This design was run with a modified .lib file in place of the original IHP SG13G2 PDK's. Gate delays, capacitances and power were changed (see the excerpt below), so these are not the results of the original IHP SG13G2. The PDK's .lef, .gds and wire RC files are unchanged.

**src/rtl/ram_burst_tracker.sv**
```systemverilog
// rtl/ram_burst_tracker.sv - tracks filtered RAM strobes into address/data bursts buffered in a 2-entry FIFO
module ram_burst_tracker #(
  parameter int LATENCY   = 3,
  parameter int BURST_MAX = 128
) (
  input  logic        mclk,
  input  logic        reset,
  input  logic [22:0] filter_a,
  input  logic [15:0] filter_d,
  input  logic [1:0]  filter_ublb,
  input  logic        filter_read,
  input  logic        filter_write,
  input  logic        filter_addr_latch,
  input  logic        filter_strobe,
  output logic        out_valid,
  input  logic        out_ready,
  output logic [22:0] out_addr,
  output logic [15:0] out_data,
  output logic [1:0]  out_ublb,
  output logic        out_write,
  output logic [7:0]  overflow_count
);

  localparam int WW = (LATENCY < 1) ? 1 : $clog2(LATENCY + 1);
  localparam int CW = (BURST_MAX < 2) ? 1 : $clog2(BURST_MAX + 1);

  typedef enum logic [1:0] {IDLE, WAIT, DATA} state_t;

  state_t          state;
  logic [22:0]     cur_addr;
  logic [WW-1:0]   wait_cnt;
  logic [CW-1:0]   word_cnt;

  logic [41:0]     head;
  logic [41:0]     tail;
  logic [1:0]      count;

  logic            push;
  logic            pop;
  logic [41:0]     push_word;

  assign push = filter_strobe && !filter_addr_latch && (state == DATA)
                && (filter_read || filter_write);
  assign pop  = (count != 2'd0) && out_ready;
  // filter_write alone selects the direction, so read+write reports as a write
  assign push_word = {cur_addr, filter_d, filter_ublb, filter_write};

  always_ff @(posedge mclk or posedge reset) begin
    if (reset) begin
      state    <= IDLE;
      cur_addr <= '0;
      wait_cnt <= '0;
      word_cnt <= '0;
    end else if (filter_strobe) begin
      if (filter_addr_latch) begin
        cur_addr <= filter_a;
        word_cnt <= '0;
        wait_cnt <= WW'(LATENCY);
        state    <= (LATENCY == 0) ? DATA : WAIT;
      end else begin
        case (state)
          WAIT: begin
            wait_cnt <= wait_cnt - WW'(1);
            if (wait_cnt == WW'(1)) state <= DATA;
          end
          DATA: begin
            if (push) begin
              cur_addr <= cur_addr + 23'd1;
              word_cnt <= word_cnt + CW'(1);
              if (word_cnt == CW'(BURST_MAX - 1)) state <= IDLE;
            end else begin
              state <= IDLE;
            end
          end
          default: ;
        endcase
      end
    end
  end

  // head is always the oldest entry; a pop shifts tail forward
  always_ff @(posedge mclk or posedge reset) begin
    if (reset) begin
      head           <= '0;
      tail           <= '0;
      count          <= '0;
      overflow_count <= '0;
    end else begin
      if (push && !pop && (count == 2'd2) && (overflow_count != 8'hFF))
        overflow_count <= overflow_count + 8'd1;
      case ({push, pop})
        2'b10: begin
          if (count == 2'd0) head <= push_word;
          else if (count == 2'd1) tail <= push_word;
          if (count != 2'd2) count <= count + 2'd1;
        end
        2'b01: begin
          head  <= tail;
          count <= count - 2'd1;
        end
        2'b11: begin
          if (count == 2'd1) begin
            head <= push_word;
          end else begin
            head <= tail;
            tail <= push_word;
          end
        end
        default: ;
      endcase
    end
  end

  assign out_valid = (count != 2'd0);
  assign {out_addr, out_data, out_ublb, out_write} = head;

endmodule

```
**config.mk**
```make
export PLATFORM = ihp-sg13g2
export DESIGN_NAME = ram_burst_tracker
export DESIGN_NICKNAME = d
export VERILOG_FILES = /design/src/rtl/ram_burst_tracker.sv
export SDC_FILE = /design/constraint.sdc
export NUM_CORES = 1
export LEC_CHECK = 0
export BUFFER_PORTS_ARGS = -buffer_cell sg13g2_buf_4
export CAP_MARGIN = 40
export CORE_MARGIN = 22
export CORE_UTILIZATION = 40
export DETAILED_ROUTE_END_ITERATION = 7
export LIB_FILES = /design/modified/sg13g2_stdcell_typ_1p20V_25C.lib
export PLACE_DENSITY = 0.63
export SYNTH_ARGS = -nofsm -noshare
export SYNTH_HDL_FRONTEND = slang
export SYNTH_SLANG_ARGS = --single-unit
```
**constraint.sdc**
```tcl
create_clock -name mclk -period 4.33 [get_ports mclk]
set_clock_uncertainty 0.05 [all_clocks]
set_input_delay 0.6495 -clock mclk [delete_from_list [all_inputs] [get_ports mclk]]
set_output_delay 0.6495 -clock mclk [all_outputs]
set_load 0.01 [all_outputs]
```
**ihp-sg13g2_excerpts/config.mk**
```make
# Some lines of ihp-sg13g2/config.mk
# The design's config.mk overrides what is set with ?=.
export DONT_USE_CELLS += \
sg13g2_lgcp_1 \
sg13g2_sighold \
sg13g2_slgcp_1 \
sg13g2_dfrbp_2
export IO_PLACER_V ?= Metal2
export IO_PLACER_H ?= Metal3
export MIN_ROUTING_LAYER    ?= Metal2
export MAX_ROUTING_LAYER    ?= Metal5
```
**ihp-sg13g2_excerpts/tech.lef**
```lef
# Some lines of ihp-sg13g2/lef/sg13g2_tech.lef
LAYER Metal2
  TYPE ROUTING ;
  DIRECTION VERTICAL ;
  PITCH 0.48 ;
  WIDTH 0.20 ;
END Metal2
LAYER Metal3
  TYPE ROUTING ;
  DIRECTION HORIZONTAL ;
  PITCH 0.42 ;
  WIDTH 0.20 ;
END Metal3
LAYER Metal4
  TYPE ROUTING ;
  DIRECTION VERTICAL ;
  PITCH 0.48 ;
  WIDTH 0.20 ;
END Metal4
LAYER Metal5
  TYPE ROUTING ;
  DIRECTION HORIZONTAL ;
  PITCH 0.42 ;
  WIDTH 0.20 ;
END Metal5
# Some lines of ihp-sg13g2/lef/sg13g2_stdcell.lef
SITE CoreSite
  CLASS CORE ;
  SIZE 0.48 BY 3.78 ;
END CoreSite
```
**ihp-sg13g2_excerpts/setRC.tcl**
```tcl
# Some lines of ihp-sg13g2/setRC.tcl
# kohm/um and pF/um, for estimates until the routed wires are extracted.
set_layer_rc -layer Metal2 -resistance 2.53519E-03 -capacitance 1.69121E-04
set_layer_rc -layer Metal3 -resistance 1.54329E-03 -capacitance 1.82832E-04
set_layer_rc -layer Metal4 -resistance 6.31424E-04 -capacitance 1.66454E-04
set_layer_rc -layer Metal5 -resistance 6.84051E-04 -capacitance 8.57431E-05
set_wire_rc -signal -resistance 2.07259E-03 -capacitance 1.73072E-04
set_wire_rc -clock -resistance 2.48603E-03 -capacitance 1.44812E-04
```
**ihp-sg13g2_excerpts/modified/cells.lib**
```liberty
/* modified .lib: these are not the original PDK's values */
/* An excerpt, not the whole library; the values are the modified ones that the flow read. Cells:
   for some kinds of gate, the type with the most total area after synthesis of the first run. It
   also covers part of the worst setup path after layout of the first run. Delay tables are given
   for some arcs of that path, cut to the rows and columns near its slews and loads. Of an arc's
   conditions, only those that set its delay on the path are kept. The other tables are samples, cut
   to their first index points. Other cells, attributes and tables are omitted. */
/* /design/modified/sg13g2_stdcell_typ_1p20V_25C.lib (modified) */
library (sg13g2_stdcell_typ_1p20V_25C) {
  delay_model : table_lookup;
  capacitive_load_unit (1,pf);
  leakage_power_unit : "1pW";
  time_unit : "1ns";
  voltage_unit : "1V";
  nom_voltage : 1.2;
  power_lut_template (POWER_7x7ds1) {
    variable_1 : input_transition_time;
    variable_2 : total_output_net_capacitance;
  }
  lu_table_template (TIMING_DELAY_7x7ds1) {
    variable_1 : input_net_transition;
    variable_2 : total_output_net_capacitance;
  }
  power_lut_template (passive_POWER_7x1ds1) {
    variable_1 : input_transition_time;
  }
  cell (sg13g2_a221oi_1) {
    area : 14.5152;
    cell_leakage_power : 203.634;
    pin (Y) {
      direction : "output";
      function : "!((A1*A2)+(B1*B2)+C1)";
      max_capacitance : 0.3;
      timing () {
        related_pin : "A1";
        timing_sense : negative_unate;
        timing_type : combinational;
        cell_rise (TIMING_DELAY_7x7ds1) {
          index_1 ("0.0186, 0.0966, 0.174");
          index_2 ("0.001, 0.0234");
          values ( \
            "0.14737, 0.424143", \
            "0.186489, 0.466164", \
            "0.213639, 0.497839" \
          );
        }
      }
    }
    pin (A1) {
      direction : "input";
      capacitance : 0.0024919;
    }
    pin (A2) {
      direction : "input";
      capacitance : 0.00252207;
    }
    pin (B1) {
      direction : "input";
      capacitance : 0.00245661;
    }
    pin (B2) {
      direction : "input";
      capacitance : 0.0025373;
    }
    pin (C1) {
      direction : "input";
      capacitance : 0.00239896;
    }
  }
  cell (sg13g2_and2_1) {
    area : 9.072;
    cell_leakage_power : 255.955;
    pin (X) {
      direction : "output";
      function : "(A*B)";
      max_capacitance : 0.3;
      timing () {
        related_pin : "A";
        timing_sense : positive_unate;
        timing_type : combinational;
        cell_rise (TIMING_DELAY_7x7ds1) {
          index_1 ("0.0186, 0.0966");
          index_2 ("0.001, 0.0234, 0.039");
          values ( \
            "0.078894, 0.160748, 0.212754", \
            "0.1172, 0.200212, 0.252128" \
          );
        }
      }
    }
    pin (A) {
      direction : "input";
      capacitance : 0.00261884;
    }
    pin (B) {
      direction : "input";
      capacitance : 0.0026122;
    }
  }
  cell (sg13g2_buf_1) {
    area : 7.2576;
    cell_leakage_power : 166.579;
    pin (X) {
      direction : "output";
      function : "A";
      max_capacitance : 0.3;
      timing () {
        related_pin : "A";
        timing_sense : positive_unate;
        timing_type : combinational;
        cell_rise (TIMING_DELAY_7x7ds1) {
          index_1 ("0.0966, 0.174, 0.3294, 0.6408");
          index_2 ("0.001, 0.0234, 0.039, 0.0648");
          values ( \
            "0.0763364, 0.13729, 0.177445, 0.243515", \
            "0.095485, 0.157117, 0.197196, 0.263377", \
            "0.122275, 0.186488, 0.226491, 0.292373", \
            "0.158292, 0.229087, 0.268748, 0.334546" \
          );
        }
      }
    }
    pin (A) {
      direction : "input";
      capacitance : 0.00199178;
    }
  }
  cell (sg13g2_buf_4) {
    area : 14.5152;
    pin (X) {
      direction : "output";
      function : "A";
      max_capacitance : 1.2;
      timing () {
        related_pin : "A";
        timing_sense : positive_unate;
        timing_type : combinational;
        cell_fall (TIMING_DELAY_7x7ds1) {
          index_1 ("0.0186, 0.0966, 0.174");
          index_2 ("0.001, 0.0936, 0.156");
          values ( \
            "0.057449, 0.116514, 0.149094", \
            "0.0918575, 0.151851, 0.184575", \
            "0.114563, 0.176475, 0.20917" \
          );
        }
      }
    }
    pin (A) {
      direction : "input";
      capacitance : 0.00325789;
    }
  }
  cell (sg13g2_dfrbpq_1) {
    area : 48.9888;
    cell_leakage_power : 479.885;
    pin (Q) {
      direction : "output";
      function : "IQ";
      max_capacitance : 0.3;
      timing () {
        related_pin : "CLK";
        timing_sense : non_unate;
        timing_type : rising_edge;
        cell_rise (TIMING_DELAY_7x7ds1) {
          index_1 ("0.0186, 0.0966");
          index_2 ("0.001, 0.0234");
          values ( \
            "0.126613, 0.17946", \
            "0.157045, 0.210359" \
          );
        }
      }
    }
    pin (CLK) {
      direction : "input";
      capacitance : 0.00282507;
      internal_power () {
        rise_power (passive_POWER_7x1ds1) {
          index_1 ("0.0186, 0.0966");
          values ( \
            "0.0170121, 0.0164172" \
          );
        }
      }
    }
    pin (D) {
      direction : "input";
      capacitance : 0.00144801;
    }
    pin (RESET_B) {
      direction : "input";
      capacitance : 0.00518839;
    }
    ff (IQ,IQN) {
      clear : "RESET_B'";
      clocked_on : "CLK";
      next_state : "D";
    }
  }
  cell (sg13g2_inv_1) {
    area : 5.4432;
    cell_leakage_power : 117.186;
    pin (Y) {
      direction : "output";
      function : "!(A)";
      max_capacitance : 0.3;
      timing () {
        related_pin : "A";
        timing_sense : negative_unate;
        timing_type : combinational;
        cell_rise (TIMING_DELAY_7x7ds1) {
          index_1 ("0.0186, 0.0966");
          index_2 ("0.001, 0.0234");
          values ( \
            "0.0203591, 0.0840479", \
            "0.0394351, 0.126105" \
          );
        }
      }
    }
    pin (A) {
      direction : "input";
      capacitance : 0.00309685;
    }
  }
  cell (sg13g2_mux2_1) {
    area : 18.144;
    cell_leakage_power : 243.876;
    pin (X) {
      direction : "output";
      function : "(!S*A0)+(S*A1)";
      max_capacitance : 0.3;
      timing () {
        related_pin : "S";
        timing_sense : positive_unate;
        timing_type : combinational;
        when : "(!A0 * A1)";
        cell_rise (TIMING_DELAY_7x7ds1) {
          index_1 ("0.174, 0.3294");
          index_2 ("0.001, 0.0234");
          values ( \
            "0.159957, 0.242998", \
            "0.200437, 0.286315" \
          );
        }
      }
      internal_power () {
        related_pin : "S";
        rise_power (POWER_7x7ds1) {
          index_1 ("0.0186, 0.0966, 0.174");
          index_2 ("0.001, 0.0234");
          values ( \
            "0.0150674, 0.0156992", \
            "0.0149158, 0.0155156", \
            "0.014864, 0.0153463" \
          );
        }
      }
    }
    pin (A0) {
      direction : "input";
      capacitance : 0.00230786;
    }
    pin (A1) {
      direction : "input";
      capacitance : 0.00239423;
    }
    pin (S) {
      direction : "input";
      capacitance : 0.00419176;
    }
  }
  cell (sg13g2_nand2_1) {
    area : 7.2576;
    cell_leakage_power : 142.18;
    pin (Y) {
      direction : "output";
      function : "!(A*B)";
      max_capacitance : 0.3;
      timing () {
        related_pin : "A";
        timing_sense : negative_unate;
        timing_type : combinational;
        cell_rise (TIMING_DELAY_7x7ds1) {
          index_1 ("0.0186, 0.0966, 0.174");
          index_2 ("0.001, 0.0234, 0.039");
          values ( \
            "0.0184016, 0.0703568, 0.105378", \
            "0.0354015, 0.104906, 0.141176", \
            "0.0438852, 0.132279, 0.172882" \
          );
        }
      }
    }
    pin (A) {
      direction : "input";
      capacitance : 0.00253962;
    }
    pin (B) {
      direction : "input";
      capacitance : 0.00262075;
    }
  }
  cell (sg13g2_nor2_1) {
    area : 7.2576;
    cell_leakage_power : 101.996;
    pin (Y) {
      direction : "output";
      function : "!(A+B)";
      max_capacitance : 0.3;
      timing () {
        related_pin : "A";
        timing_sense : negative_unate;
        timing_type : combinational;
        cell_rise (TIMING_DELAY_7x7ds1) {
          index_1 ("0.0186, 0.0966");
          index_2 ("0.039, 0.0648");
          values ( \
            "0.265323, 0.414988", \
            "0.297062, 0.447333" \
          );
        }
      }
      internal_power () {
        related_pin : "B";
        rise_power (POWER_7x7ds1) {
          index_1 ("0.0186, 0.0966");
          index_2 ("0.001, 0.0234");
          values ( \
            "0.00221144, 0.00262507", \
            "0.00212886, 0.0023743" \
          );
        }
      }
    }
    pin (A) {
      direction : "input";
      capacitance : 0.00307109;
    }
    pin (B) {
      direction : "input";
      capacitance : 0.00294825;
    }
  }
  cell (sg13g2_nor4_1) {
    area : 10.8864;
    pin (Y) {
      direction : "output";
      function : "!(A+B+C+D)";
      max_capacitance : 0.3;
      timing () {
        related_pin : "A";
        timing_sense : negative_unate;
        timing_type : combinational;
        cell_rise (TIMING_DELAY_7x7ds1) {
          index_1 ("0.0186, 0.0966, 0.174");
          index_2 ("0.001, 0.0234");
          values ( \
            "0.117029, 0.386428", \
            "0.142573, 0.41276", \
            "0.159592, 0.432262" \
          );
        }
      }
    }
    pin (A) {
      direction : "input";
      capacitance : 0.00301662;
    }
    pin (B) {
      direction : "input";
      capacitance : 0.00303303;
    }
    pin (C) {
      direction : "input";
      capacitance : 0.00300205;
    }
    pin (D) {
      direction : "input";
      capacitance : 0.00286092;
    }
  }
  cell (sg13g2_o21ai_1) {
    area : 9.072;
    cell_leakage_power : 200.091;
    pin (Y) {
      direction : "output";
      function : "!((A1+A2)*B1)";
      max_capacitance : 0.3;
      timing () {
        related_pin : "A1";
        timing_sense : negative_unate;
        timing_type : combinational;
        cell_rise (TIMING_DELAY_7x7ds1) {
          index_1 ("0.0186, 0.0966, 0.174");
          index_2 ("0.001, 0.0234");
          values ( \
            "0.0962518, 0.322023", \
            "0.137302, 0.368686", \
            "0.163993, 0.408622" \
          );
        }
      }
    }
    pin (A1) {
      direction : "input";
      capacitance : 0.00286582;
    }
    pin (A2) {
      direction : "input";
      capacitance : 0.00283951;
    }
    pin (B1) {
      direction : "input";
      capacitance : 0.00272819;
    }
  }
  cell (sg13g2_or2_1) {
    area : 9.072;
    cell_leakage_power : 196.47;
    pin (X) {
      direction : "output";
      function : "(A+B)";
      max_capacitance : 0.3;
    }
    pin (A) {
      direction : "input";
      capacitance : 0.00212313;
    }
    pin (B) {
      direction : "input";
      capacitance : 0.00197552;
    }
  }
  cell (sg13g2_or3_1) {
    area : 12.7008;
    pin (X) {
      direction : "output";
      function : "(A+B+C)";
      max_capacitance : 0.3;
      timing () {
        related_pin : "A";
        timing_sense : positive_unate;
        timing_type : combinational;
        cell_rise (TIMING_DELAY_7x7ds1) {
          index_1 ("0.3294, 0.6408");
          index_2 ("0.0234, 0.039, 0.0648");
          values ( \
            "0.336671, 0.39597, 0.493889", \
            "0.424838, 0.483903, 0.581687" \
          );
        }
      }
    }
    pin (A) {
      direction : "input";
      capacitance : 0.00223104;
    }
    pin (B) {
      direction : "input";
      capacitance : 0.00217376;
    }
    pin (C) {
      direction : "input";
      capacitance : 0.00206665;
    }
  }
  cell (sg13g2_xnor2_1) {
    area : 14.5152;
    cell_leakage_power : 239.563;
    pin (Y) {
      direction : "output";
      function : "!(A^B)";
      max_capacitance : 0.3;
      timing () {
        related_pin : "A";
        timing_sense : non_unate;
        timing_type : combinational;
        cell_rise (TIMING_DELAY_7x7ds1) {
          index_1 ("0.0186, 0.0966, 0.174");
          index_2 ("0.001, 0.0234");
          values ( \
            "0.0467806, 0.160317", \
            "0.0704665, 0.187981", \
            "0.0851806, 0.211876" \
          );
        }
      }
    }
    pin (A) {
      direction : "input";
      capacitance : 0.00657749;
    }
    pin (B) {
      direction : "input";
      capacitance : 0.00595332;
    }
  }
}
```
(results with the modified .lib)
# Word level (Yosys, flattened, before mapping)
# Index checks and enable logic that the tools add are counted.
dict set report totals {
  mem_count 0
  out_inout_bits 51
  latchBits 0
  mem_bits_ro 0
  ram_bits 0
  register_bits 129
}
dict set report classes {
  n_lt_le_gt_ge 0
  addsub 6
  n_reduce_logical 25
  muxes 21
  shifts 0
  div 0
  bitwise_logic 0
  mul 0
  n_eq_ne 17
}
# op count
set ops {}
lappend ops {{$mux 42} 4}
lappend ops {{$pmux 42 s3} 1}
lappend ops {{$pmux 42 s2} 1}
lappend ops {{$mux 23} 3}
lappend ops {{$mux 8} 3}
lappend ops {{$add 23x1->23 const B} 1}
lappend ops {{$add 8x1->8 const B} 2}
lappend ops {{$mux 2} 7}
lappend ops {{$reduce_bool 2->1} 6}
lappend ops {{$ne 2x2->1 const B} 5}
lappend ops {{$eq 2x1->1 const B} 4}
lappend ops {{$eq 2x2->1 const B} 4}
lappend ops {{$eq 8x7->1 const B} 1}
lappend ops {{$ne 8x8->1 const B} 1}
lappend ops {{$pmux 2 s2} 2}
lappend ops {{$logic_and 1x1->1} 7}
lappend ops {{$reduce_and 2->1} 3}
lappend ops {{$reduce_and 3->1} 2}
lappend ops {{$reduce_bool 3->1} 2}
lappend ops {{$ne 4x3->1 const B} 1}
lappend ops {{$reduce_and 4->1} 1}
lappend ops {{$sub 2x1->2 const B} 2}
lappend ops {{$ne 3x3->1 const B} 1}
lappend ops {{$add 2x1->2 const B} 1}
lappend ops {{other kinds (3)} 4}

# Logic depth before layout (Yosys ltp)
# Gate-level depths: netlist of the first run.
dict set report logic_depth {
  word_depth 7
  depth_mapped 9
  ltp_nobuf 5
}

# Worst setup path after synthesis of the first run
# Ideal clock, no wire load.
dict set report synth_path {
  path_type {input to register}
  startpoint {input filter_strobe}
  endpoint {register overflow_count[6]}
  arrival_ns 1.566
  path_buffers 3
  required_ns 4.183
  path_stages 8
  setup_slack_ns 2.617
  setup_time_ns 0.097
  path_cell_list {buf_8 > nand2b_2 > or3_1 > buf_4 > buf_8 > nor4_2 > nand4_1 > mux2_1}
}
dict set report synth_via {
  elab_chain_len 6
}
# item line
set synth_rtl {}
lappend synth_rtl {{start, declared} 14} ;# input logic filter_strobe,
lappend synth_rtl {{$logic_and 1x1->1 (2 in a row)} 42} ;# assign push = filter_strobe && !filter_addr_latch && (state == DATA)
lappend synth_rtl {{$logic_and 1x1->1} 43} ;# && (filter_read || filter_write);
lappend synth_rtl {{$logic_and 1x1->1 (3 in a row)} 89} ;# if (push && !pop && (count == 2'd2) && (overflow_count != 8'hFF))
lappend synth_rtl {{end signal, assigned} 90} ;# overflow_count <= overflow_count + 8'd1;
lappend synth_rtl {{end, declared} 21} ;# output logic [7:0] overflow_count
# Every way passes these cells.
# A chain may end at the register's enable or synchronous reset.

# Worst setup path in the final report of the first run
dict set report layout_path {
  startpoint {input filter_write}
  endpoint {register head[1]}
}
dict set report layout_via {
  elab_chain_len 5
  word_cells_on_any_way 9
  cone_classes {4 x eq/ne; 1 x mux; 4 x reduce/logical}
}
# item line
set layout_rtl {}
lappend layout_rtl {{start, declared} 12} ;# input logic filter_write,
lappend layout_rtl {{$logic_or 1x1->1 (*)} 43}
lappend layout_rtl {{$logic_and 1x1->1 (*)} 43}
lappend layout_rtl {{$eq 2x2->1 / $eq 2x1->1 (equally long branches)} 91} ;# case ({push, pop})
lappend layout_rtl {{$ne 2x2->1 (no source line) / $reduce_bool 3->1 (equally long branches)} n/a}
lappend layout_rtl {{$reduce_and 2->1 (no source line)} n/a}
lappend layout_rtl {{end signal, assigned} 93} ;# if (count == 2'd0) head <= push_word;
lappend layout_rtl {{end signal, assigned} 98} ;# head <= tail;
lappend layout_rtl {{end signal, assigned} 103} ;# head <= push_word;
lappend layout_rtl {{end, declared} 34} ;# logic [41:0] head;
# Mark *: on every way between the ends. The rest lies on a longest branch, timed or not.

# Cells and area after synthesis of the first run, for the excerpt's cell types
# cell count area_um2
set synth_cell_usage {}
lappend synth_cell_usage {dfrbpq_1 129 6319.6}
lappend synth_cell_usage {mux2_1 43 780.2}
lappend synth_cell_usage {nor2_1 103 747.5}
lappend synth_cell_usage {a221oi_1 43 624.2}
lappend synth_cell_usage {o21ai_1 61 553.4}
lappend synth_cell_usage {nand2_1 55 399.2}
lappend synth_cell_usage {inv_1 66 359.3}
lappend synth_cell_usage {buf_1 43 312.1}
lappend synth_cell_usage {nor4_1 21 228.6}
lappend synth_cell_usage {and2_1 10 90.7}
lappend synth_cell_usage {or2_1 7 63.5}
lappend synth_cell_usage {xnor2_1 4 58.1}
lappend synth_cell_usage {or3_1 4 50.8}
lappend synth_cell_usage {buf_4 2 29.0}
lappend synth_cell_usage {{types not in the excerpt (16)} 141 1465.7}
lappend synth_cell_usage {{all cells} 732 12081.8}

# Cell delays on the worst setup path of the routed design of the first run
# Extracted parasitics: loads include the wires, and delays are computed at the effective capacitance, not at the whole load.
dict set report layout_path_start {
  path_type {input to register}
  input_arrival_ns 0.6495
}
# cell pins edges input_wire_delay_ns input_slew_ns fanout load_cap_pF cell_delay_ns out_arrival_ns
set layout_arcs {}
lappend layout_arcs {buf_4 A->X fall->fall 0.0001 0.0001 4 0.0171 0.0594 0.7090}
lappend layout_arcs {nor2_1 A->Y fall->rise 0.0001 0.0245 6 0.0425 0.2869 0.9960}
lappend layout_arcs {or3_1 A->X rise->rise 0.0017 0.3610 6 0.0318 0.3773 1.3750}
lappend layout_arcs {buf_1 A->X rise->rise 0.0006 0.1874 8 0.0314 0.1799 1.5556}
lappend layout_arcs {buf_1 A->X rise->rise 0.0004 0.1235 8 0.0487 0.2090 1.7650}
lappend layout_arcs {buf_1 A->X rise->rise 0.0008 0.1870 8 0.0470 0.2198 1.9856}
lappend layout_arcs {mux2_1 S->X rise->rise 0.0002 0.1806 1 0.0050 0.1767 2.1625}
lappend layout_arcs {nor2_1 B->Y rise->fall 0.0000 0.0465 1 0.0065 0.0448 2.2073}
lappend layout_arcs {nor4_1 A->Y fall->rise 0.0001 0.0522 1 0.0045 0.1698 2.3772}
dict set report layout_path_end {
  arrival_ns 2.3772
  required_ns 4.4765
  setup_slack_ns 2.0992
}

(results with the modified .lib)
==> metrics, run 1 <==
Detailed Route WL 25.50 mm; clock power share a little over a third; max-cap violations 0; CTS Buf Count 49; Worst setup SP type input port; switching portion of total power 13.84%; Total Routing Usage GR 7.250%; crit share post-route 51.52%; Die ar. roughly 47,000 um2; Post-DRT Antenna Nets 0; number of diodes 0; setup TNS 0 ns; Yosys top cell by area dfrbpq_1; ys flop type dfrbpq_1; Slew Viols, Final 0; actual slew at the worst max-slew pin ~0.57 ns; syn nets 780; Endpoint, Worst Hold tail[26]; Tmin final between 2 and 2.5 ns; Hold Path Class flop to flop; Via density 6.472; wire length on Metal2 approximately 13 mm; max-fanout violation count 1; Gate power share 14.4%; Reg2Reg Launch Point state[1]; gr ovfl total 0; # clock sinks between 100 and 150; HPWL after DPL 20.00 mm; top post-synthesis cells by area dfrbpq_1 52%, mux2_1 6.5%, nor2_1 6.2%; post-layout util slightly above 50%; Synth cell types 30; Final Wtd Congestion between 0.5 and 0.6; Leak between 1000 and 1500 nW; later-pin clock latency in the skew report 0.32 ns; antenna violations before repair 0; Avg WL per Cell roughly 28 um; # rows 45; final setup fails 0; PD cells 426.5 nW/um2; H-tree depth 5; layout cell share with drive strength beyond 1 16.67%; Max Freq between 400 and 500 MHz; Max VDD drop 0.007423 V; yosys warns 1; peak fanout along the critical path 8; top-area cell type share of the netlist area 52.31%; Sw Pwr 0.0008913 W; Die X-Extent 217.8 um; drt first pass iters 4; via count 5,825; CTS tree built; crit-path leading delay family simple AND/OR/NAND/NOR gates; CP Class input port to flop; Worst-path clk slew 0.02 ns; Critical Path End Type flop; Seq pwr share 50.1%; Worst path max stage delay about 0.38 ns; Fin. Hold Viols 0; Die H 217.8 um; critical path arrival 2.38 ns; largest net degree at the start of global routing 17; slowest CP cell or3_1; hold_sp tail[26]; R2R Path End head[4]; Syn Inst Count 732; Critical Path, Cell by Cell buf_4 > nor2_1 > or3_1 > buf_1 > buf_1 > buf_1 > mux2_1 > nor2_1 > nor4_1; WL Metal4 833 um; Cells on Worst Hold Path 2; Rel. slew slack between 70% and 80%; sequential element share of the synthesized area 52.31%; FF+latch count, synth between 100 and 150; Reg2Reg Depth 8; core area 29,470 um2; Post-DP Area 13,590 um2; area added between synthesis and finish 24.94%; global-route wire length before repair 39.92 mm; Root Driver buf_8; Critical path buffers and inverters 4; Starting DRT DRC Count about 320; Post-CTS Setup Inserts 0; CTS max path bufs 3; PnR Total Power 0.006439 W; syn_area_per_cell roughly 17 um2; failing checks max-fanout violations; critical path's most frequent cell buf_1; Design Area, Final 15,100 um2; top sig layer Metal4; status complete, but fails checks; Synth Cell Area 12,080 um2; Reg2Reg Setup Slack 2.44 ns; initial core utilization 40.99%; CTS Hold Bufs 0; io pins ~100; vias in the first global route 5,907; critical path data required time 4.48 ns; residual DRC count 0; Pint 0.005546 W; RSZ-0062 raised after global routing false; Tapcells 0; Metal3 WL post-DR around 12 mm; Buffers on Ports a little under 100; fin nets 949; CTS resizes 0
cell usage after synthesis, types with 9 or more instances:
cell type,n
nand3_1,25
nor4_1,21
nor2_1,103
a221oi_1,43
and2_1,10
dfrbpq_1,129
inv_1,66
o21ai_1,61
mux2_1,43
buf_2,9
nand2_1,55
nor3_1,28
a21oi_1,24
nand4_1,10
buf_1,43
worst max-delay path by stage:
stage               slack, ns  depth (start not counted)    startpoint  endpoint
floorplan                1.31                          1         reset  count[0]
global placement         1.90                          9  filter_write  head[10]
detailed placement       1.80                          9  filter_write   head[1]
CTS                      2.12                          9  filter_write   head[1]
global route             2.00                          9  filter_write   head[2]
finish                   2.10                          9  filter_write   head[1]
power groups by stage:
stage	Sequential [W]	Combinational, W	Clock [W]
floorplan	0.00324	0.000418	0
global placement	0.00323	0.000920	0
detailed placement	0.00324	0.000932	0
CTS	0.00323	0.000938	0.00230
global route	0.00325	0.00100	0.00236
finish	0.00322	0.000926	0.00229
metrics by stage:
stage / hold slack (ns) / setup WS, ns / cells
finish: 0.1972 / 2.099 / 900
global route: 0.2068 / 1.998 / 900
CTS: 0.1987 / 2.118 / 900
floorplan: 0.1811 / 1.308 / 732
detailed placement: 0.1936 / 1.804 / 850
global placement: 0.1902 / 1.900 / 850
flip-flops by register name (all words and copies together), names as in the netlist:
name,count
head,42
overflow_count,8
word_cnt,8
count,2
wait_cnt,2
cur_addr,23
tail,42
state,2
cell families after synthesis:
logic type      Yosys count  synth area share, %
compound gates          144                13.11
buf+inv                 122                6.863
xor+xnor                  5               0.6007
mux                      43                6.458
simple gates            289                20.66
flops                   129                52.31
layer usage:
layer	vias up	track usage [%]
Metal4	0	0
Metal2	2674	17.52
Metal3	156	12.06
Metal1	2995	-
Metal5	-	0
area by class of cell:
class                           count  area [um2]
Multi-Input combinational cell    481        4933
Inverter                           66       359.3
Clock buffer                       49        1504
Fill cell                        1672       14380
Timing Repair Buffer              174        1974
Sequential cell                   129        6320
Clock inverter                      1       5.443
cells in the final DEF (no fill, tap or decap), drive strengths merged:
cell,n
buf,223
dfrbpq,129
nor2,103
inv,67
o21ai,61
nand2,55
a221oi,43
mux2,43
nor3,28
nand3,25
a21oi,24
nor4,23
and2,10
nand4,10
a22oi,8
a21o,8
nand3b,8
or2,7
nand2b,5
or3,4
and3,4
xnor2,4
nor2b,4
and4,3
xor2,1
worst min-delay path, cell delays in order (launching register included):
cell	delay (ns)
dfrbpq_1	0.14
nand2_1	0.03
o21ai_1	0.05
No activity file was read; power rests on OpenSTA's default activity.
==> run 2, diff against run 1 <==
--- a/config.mk
+++ b/config.mk
@@ -11,7 +11,7 @@
 export CORE_UTILIZATION = 40
 export DETAILED_ROUTE_END_ITERATION = 7
 export LIB_FILES = /design/modified/sg13g2_stdcell_typ_1p20V_25C.lib
-export PLACE_DENSITY = 0.63
+export PLACE_DENSITY = 0.65
 export SYNTH_ARGS = -nofsm -noshare
 export SYNTH_HDL_FRONTEND = slang
 export SYNTH_SLANG_ARGS = --single-unit
==> constraint.sdc (replaced) <==
create_clock -name mclk -period 1.8 [get_ports mclk]
set_clock_uncertainty 0.05 [all_clocks]
set_input_delay 0.27 -clock mclk [delete_from_list [all_inputs] [get_ports mclk]]
set_output_delay 0.27 -clock mclk [all_outputs]
set_load 0.01 [all_outputs]
(results with the modified .lib)
==> run 2 against run 1 <==
The run still ends with max-fanout violations unresolved. Final area increased by 0.93%. Critical path depth down 2. Clock power is 140% higher. Critical endpoint unchanged.
==> metrics, run 2 (synthesis results as in run 1) <==
status complete, but fails checks; failing checks max-fanout violations; Die X-Extent 217.8 um; Buffers on Ports 98; number of diodes 0; Max VDD drop 0.02164 V; Die ar. 47,430 um2; Cells on Worst Hold Path 3; Via density 6.309; Fin. Hold Viols 0; CTS Buf Count 49; Tmin final 1.556 ns; Detailed Route WL 25.52 mm; CP startpoint state[1]; Reg2Reg Launch Point state[1]; Worst setup SP type flop; max-cap violations 0; fin nets 964; later-pin clock latency in the skew report 0.32 ns; Reg2Reg Setup Slack 0.24 ns; post-place setup slack 0.008821 ns; Starting DRT DRC Count 258; Root Driver buf_8; fin cells 915; setup TNS 0 ns; Hold Path Class input port to flop; CTS tree built; most frequent cells in the layout 129 x dfrbpq_1, 103 x nor2_1, 100 x buf_4; peak fanout along the critical path 8; initial core utilization roughly two fifths; via count 5,773; H-tree depth 5; Total Routing Usage GR 7.330%; CP Class flop to flop; Post-CTS Setup Inserts 0; critical path arrival 1.69 ns; # clock sinks between 100 and 150; Worst-path clk slew roughly 0.020 ns; most common cell after layout, fill and taps aside dfrbpq_1; HPWL after DPL 19.59 mm; crit share post-route 86.46%; residual DRC count 0; Final WS setup 0.2437 ns; Reg2Reg Depth 7; hold_sp filter_a[22]; PnR Total Power roughly 0.015 W; io pins 99; CTS Hold Bufs 0; Slew Viols, Final 0; RSZ-0062 raised after global routing false; Rel. slew slack 85.82%; Avg WL per Cell 27.89 um; core area 29,470 um2; Leak 1333 nW; global-route wire length before repair 40.34 mm; Max Freq roughly 640 MHz; Post-DRT Antenna Nets 0; final setup fails 0; max-fanout violation count 1; actual slew at the worst max-slew pin 0.3554 ns; post-layout util 51.69%; CTS max path bufs 3; Top Registers head (42), tail (42), cur_addr (23); drt first pass iters 5; placed cell count 865; Critical Path End Type flop; Die H 217.8 um; # rows 45; R2R Path End head[1]; critical path data required time 1.93 ns; vias in the first global route 5,976; Final Wtd Congestion 0.5448; PD cells approximately 1000 nW/um2; gr ovfl total 0; largest net degree at the start of global routing 17; antenna violations before repair 0; area added between synthesis and finish 26.10%; Endpoint, Worst Hold cur_addr[22]; layout cell share with drive strength beyond 1 17.27%; Tapcells 0
-- run 2: cell type report --
class                   instances  area (um2)
inverters                      66       361.1
clock inverters                 1       5.443
multi-input cells             481        4941
fillers                      1644       14240
clock buffers                  49        1504
repair buffers                189        2105
flip-flops and latches        129        6320
-- run 2: metal layers --
| metal | global-route usage (%) | vias up | wire length, um |
|---|---|---|---|
| Metal1 | - | 3019 | - |
| Metal2 | 17.07 | 2616 | 12620 |
| Metal3 | 12.69 | 133 | 12200 |
| Metal4 | 0 | 5 | 634 |
| Metal5 | 0 | - | 66 |
-- run 2: how the worst max path moves through the flow --
stage / to / cells past startpoint
detailed placement: head[5] / 8
global route: head[1] / 7
floorplan: count[0] / 1
finish: head[1] / 7
CTS: head[1] / 10
global placement: head[5] / 8
-- run 2: critical path, cell delays in order, from the launching register on --
cell	delay, ns
dfrbpq_1	0.15
nand2b_1	0.08
or3_1	0.35
buf_1	0.19
buf_1	0.18
mux2_1	0.19
nor2_1	0.05
nor4_1	0.19
-- run 2: report_power, final --
group / total [W] / internal [W] / switching (W)
registers: 0.00776 / 0.00742 / 0.000345
clock network: 0.00550 / 0.00449 / 0.00101
logic: 0.00222 / 0.00145 / 0.000776
total: 0.0155 / 0.0134 / 0.00213
-- run 2: through the flow --
stage | hold WS (ns) | area, um2
finish | 0.08286 | 15240
floorplan | 0.1811 | 12080
global route | 0.06333 | 15240
CTS | 0.05921 | 15230
detailed placement | 0.1922 | 13720
global placement | 0.1874 | 13720
-- run 2: timing repair --
action / in CTS / in global routing
hold endpoints to repair: 0 / 0
gates resized for setup: 0 / 1
setup endpoints to repair: 0 / 1
==> run 3, diff against run 2 <==
--- a/config.mk
+++ b/config.mk
@@ -11,6 +11,7 @@
 export CORE_UTILIZATION = 40
 export DETAILED_ROUTE_END_ITERATION = 7
 export LIB_FILES = /design/modified/sg13g2_stdcell_typ_1p20V_25C.lib
+export MAX_ROUTING_LAYER = Metal4
 export PLACE_DENSITY = 0.65
 export SYNTH_ARGS = -nofsm -noshare
 export SYNTH_HDL_FRONTEND = slang
(results with the modified .lib)
==> run 3 against run 2 <==
The flow still finishes with violations (max-fanout violations). Via count decreased by 0.78%. Sequential power about the same. Utilization unchanged. Global-route usage up 2.8 points. Setup slack got worse by 0.0070 ns. Register-to-register slack about the same. Count of clock-buffer cells in the layout unchanged. Final cell count stayed put. Sequential cell count unchanged. Critical endpoint unchanged. Largest cell class unchanged. Highest routed layer is now Metal4.
==> metrics, run 3 (synthesis results as in run 1) <==
Metal3 WL post-DR 12.24 mm; Worst-path clk slew around 0.020 ns; slowest CP cell nor3_2; antenna violations before repair 0; Detailed Route WL 25.41 mm; critical path's most frequent cell buf_1; crit share post-route about 87%; peak fanout along the critical path 8; Post-DRT Antenna Nets 0; most common cell after layout, fill and taps aside dfrbpq_1; Endpoint, Worst Hold cur_addr[22]; HPWL after DPL 19.59 mm; Total Routing Usage GR between 10% and 20%; # rows 45; max-cap violations 0; setup TNS 0 ns; RSZ-0062 raised after global routing false; Tapcells 0; residual DRC count 0; most frequent cells in the layout 129 x dfrbpq_1, 103 x nor2_1, 100 x buf_4; H-tree depth 5; Via density 6.260; Die ar. roughly 47,000 um2; Rel. slew slack between 80% and 90%; initial core utilization 40.99%; fin nets 964; Post-CTS Setup Inserts 0; top sig layer Metal4; status complete, but fails checks; final setup fails 0; Critical Path, Cell by Cell nand2b_1 > buf_1 > buf_1 > nor3_2 > buf_1 > buf_2 > nand2_1 > buf_1 > nor3_1 > nor4_1; max-fanout violation count 1; wire length on Metal2 12.41 mm; CTS Hold Bufs 0; PD cells roughly 1000 nW/um2; Max VDD drop 0.02172 V; Top Registers head (42), tail (42), cur_addr (23); WL Metal4 approximately 760 um; global-route wire length before repair ~40 mm; Max Freq 639.7 MHz; Cells on Worst Hold Path 3; Leak 1333 nW; Final Wtd Congestion 0.6781; Die X-Extent around 220 um; Die H 217.8 um; Hold Path Class input port to flop; Worst path max stage delay about 0.17 ns; Buffers on Ports 98; R2R Path End head[1]; Slew Viols, Final 0; vias in the first global route 6,008; Critical Path End Type flop; Worst setup SP type flop; io pins between 90 and 100; # clock sinks 129; Root Driver buf_8; number of diodes 0; Fin. Hold Viols 0; later-pin clock latency in the skew report around 0.32 ns; critical path arrival 1.72 ns; Reg2Reg Depth 10; largest net degree at the start of global routing 17; CP Class flop to flop; actual slew at the worst max-slew pin between 0.3 and 0.4 ns; via count 5,728; area added between synthesis and finish 26.10%; hold_sp filter_a[22]; tightest hold margin 0.08023 ns; core area 29,470 um2; CTS max path bufs 3; Starting DRT DRC Count 251; failing checks max-fanout violations; CTS tree built; gr ovfl total 0; layout cell share with drive strength beyond 1 17.27%; Reg2Reg Setup Slack ~0.24 ns; Tmin final 1.563 ns; CTS Buf Count 49; drt first pass iters 4; Avg WL per Cell 27.77 um; final-layout fill cell count 1,644; Reg2Reg Launch Point state[1]; critical path data required time 1.96 ns
[run 3: what timing repair did]
item,in CTS,in global routing
setup endpoints to repair,0,1
endpoints found under the hold margin,0,0
gates resized for setup,0,1
[run 3: metal layers]
metal / up-vias / global-route usage, %
Metal5: - / -
Metal4: 0 / 0
Metal3: 115 / 12.69
Metal2: 2594 / 17.05
Metal1: 3019 / -
[run 3: through the flow]
step	setup slack, ns	cell area [um2]	total power, W	utilization [%]	cells
2_1_floorplan	0.2126	12080	0.008776	-	732
3_3_place_gp	0.01696	13720	0.01003	46.54	865
3_5_place_dp	0.008821	13720	0.01004	46.54	865
4_1_cts	0.1752	15230	0.01556	51.67	915
5_1_grt	0.1055	15240	0.01592	51.69	915
6_report	0.2367	15240	0.01548	51.69	915
[run 3: area by class of cell]
cell class / instances / area (um2) / area share [%]
Clock buffer: 49 / 1504 / 9.873
Clock inverter: 1 / 5.443 / 0.03573
Inverter: 66 / 361.1 / 2.370
Multi-Input combinational cell: 481 / 4941 / 32.43
Sequential cell: 129 / 6320 / 41.48
Timing Repair Buffer: 189 / 2105 / 13.81
[run 3: worst max-delay path: cells and delay by family, from the launching register on]
family	cells	cell delay, ns
flip-flops	1	0.15
buffers and inverters	5	0.65
AND/OR/NAND/NOR	5	0.60
[run 3: power by group]
part	switching, W	total, W	internal [W]
clock	0.00101	0.00550	0.00449
sequential	0.000342	0.00776	0.00742
combinational	0.000776	0.00222	0.00145
[run 3: worst max path at each step]
stage | start | end | slack [ns] | cells after the start
global placement | filter_write | head[5] | 0.02 | 8
global route | state[1] | head[1] | 0.11 | 7
detailed placement | filter_write | head[5] | 0.009 | 8
floorplan | reset | count[0] | 0.21 | 1
finish | state[1] | head[1] | 0.24 | 10
CTS | state[1] | head[1] | 0.18 | 10
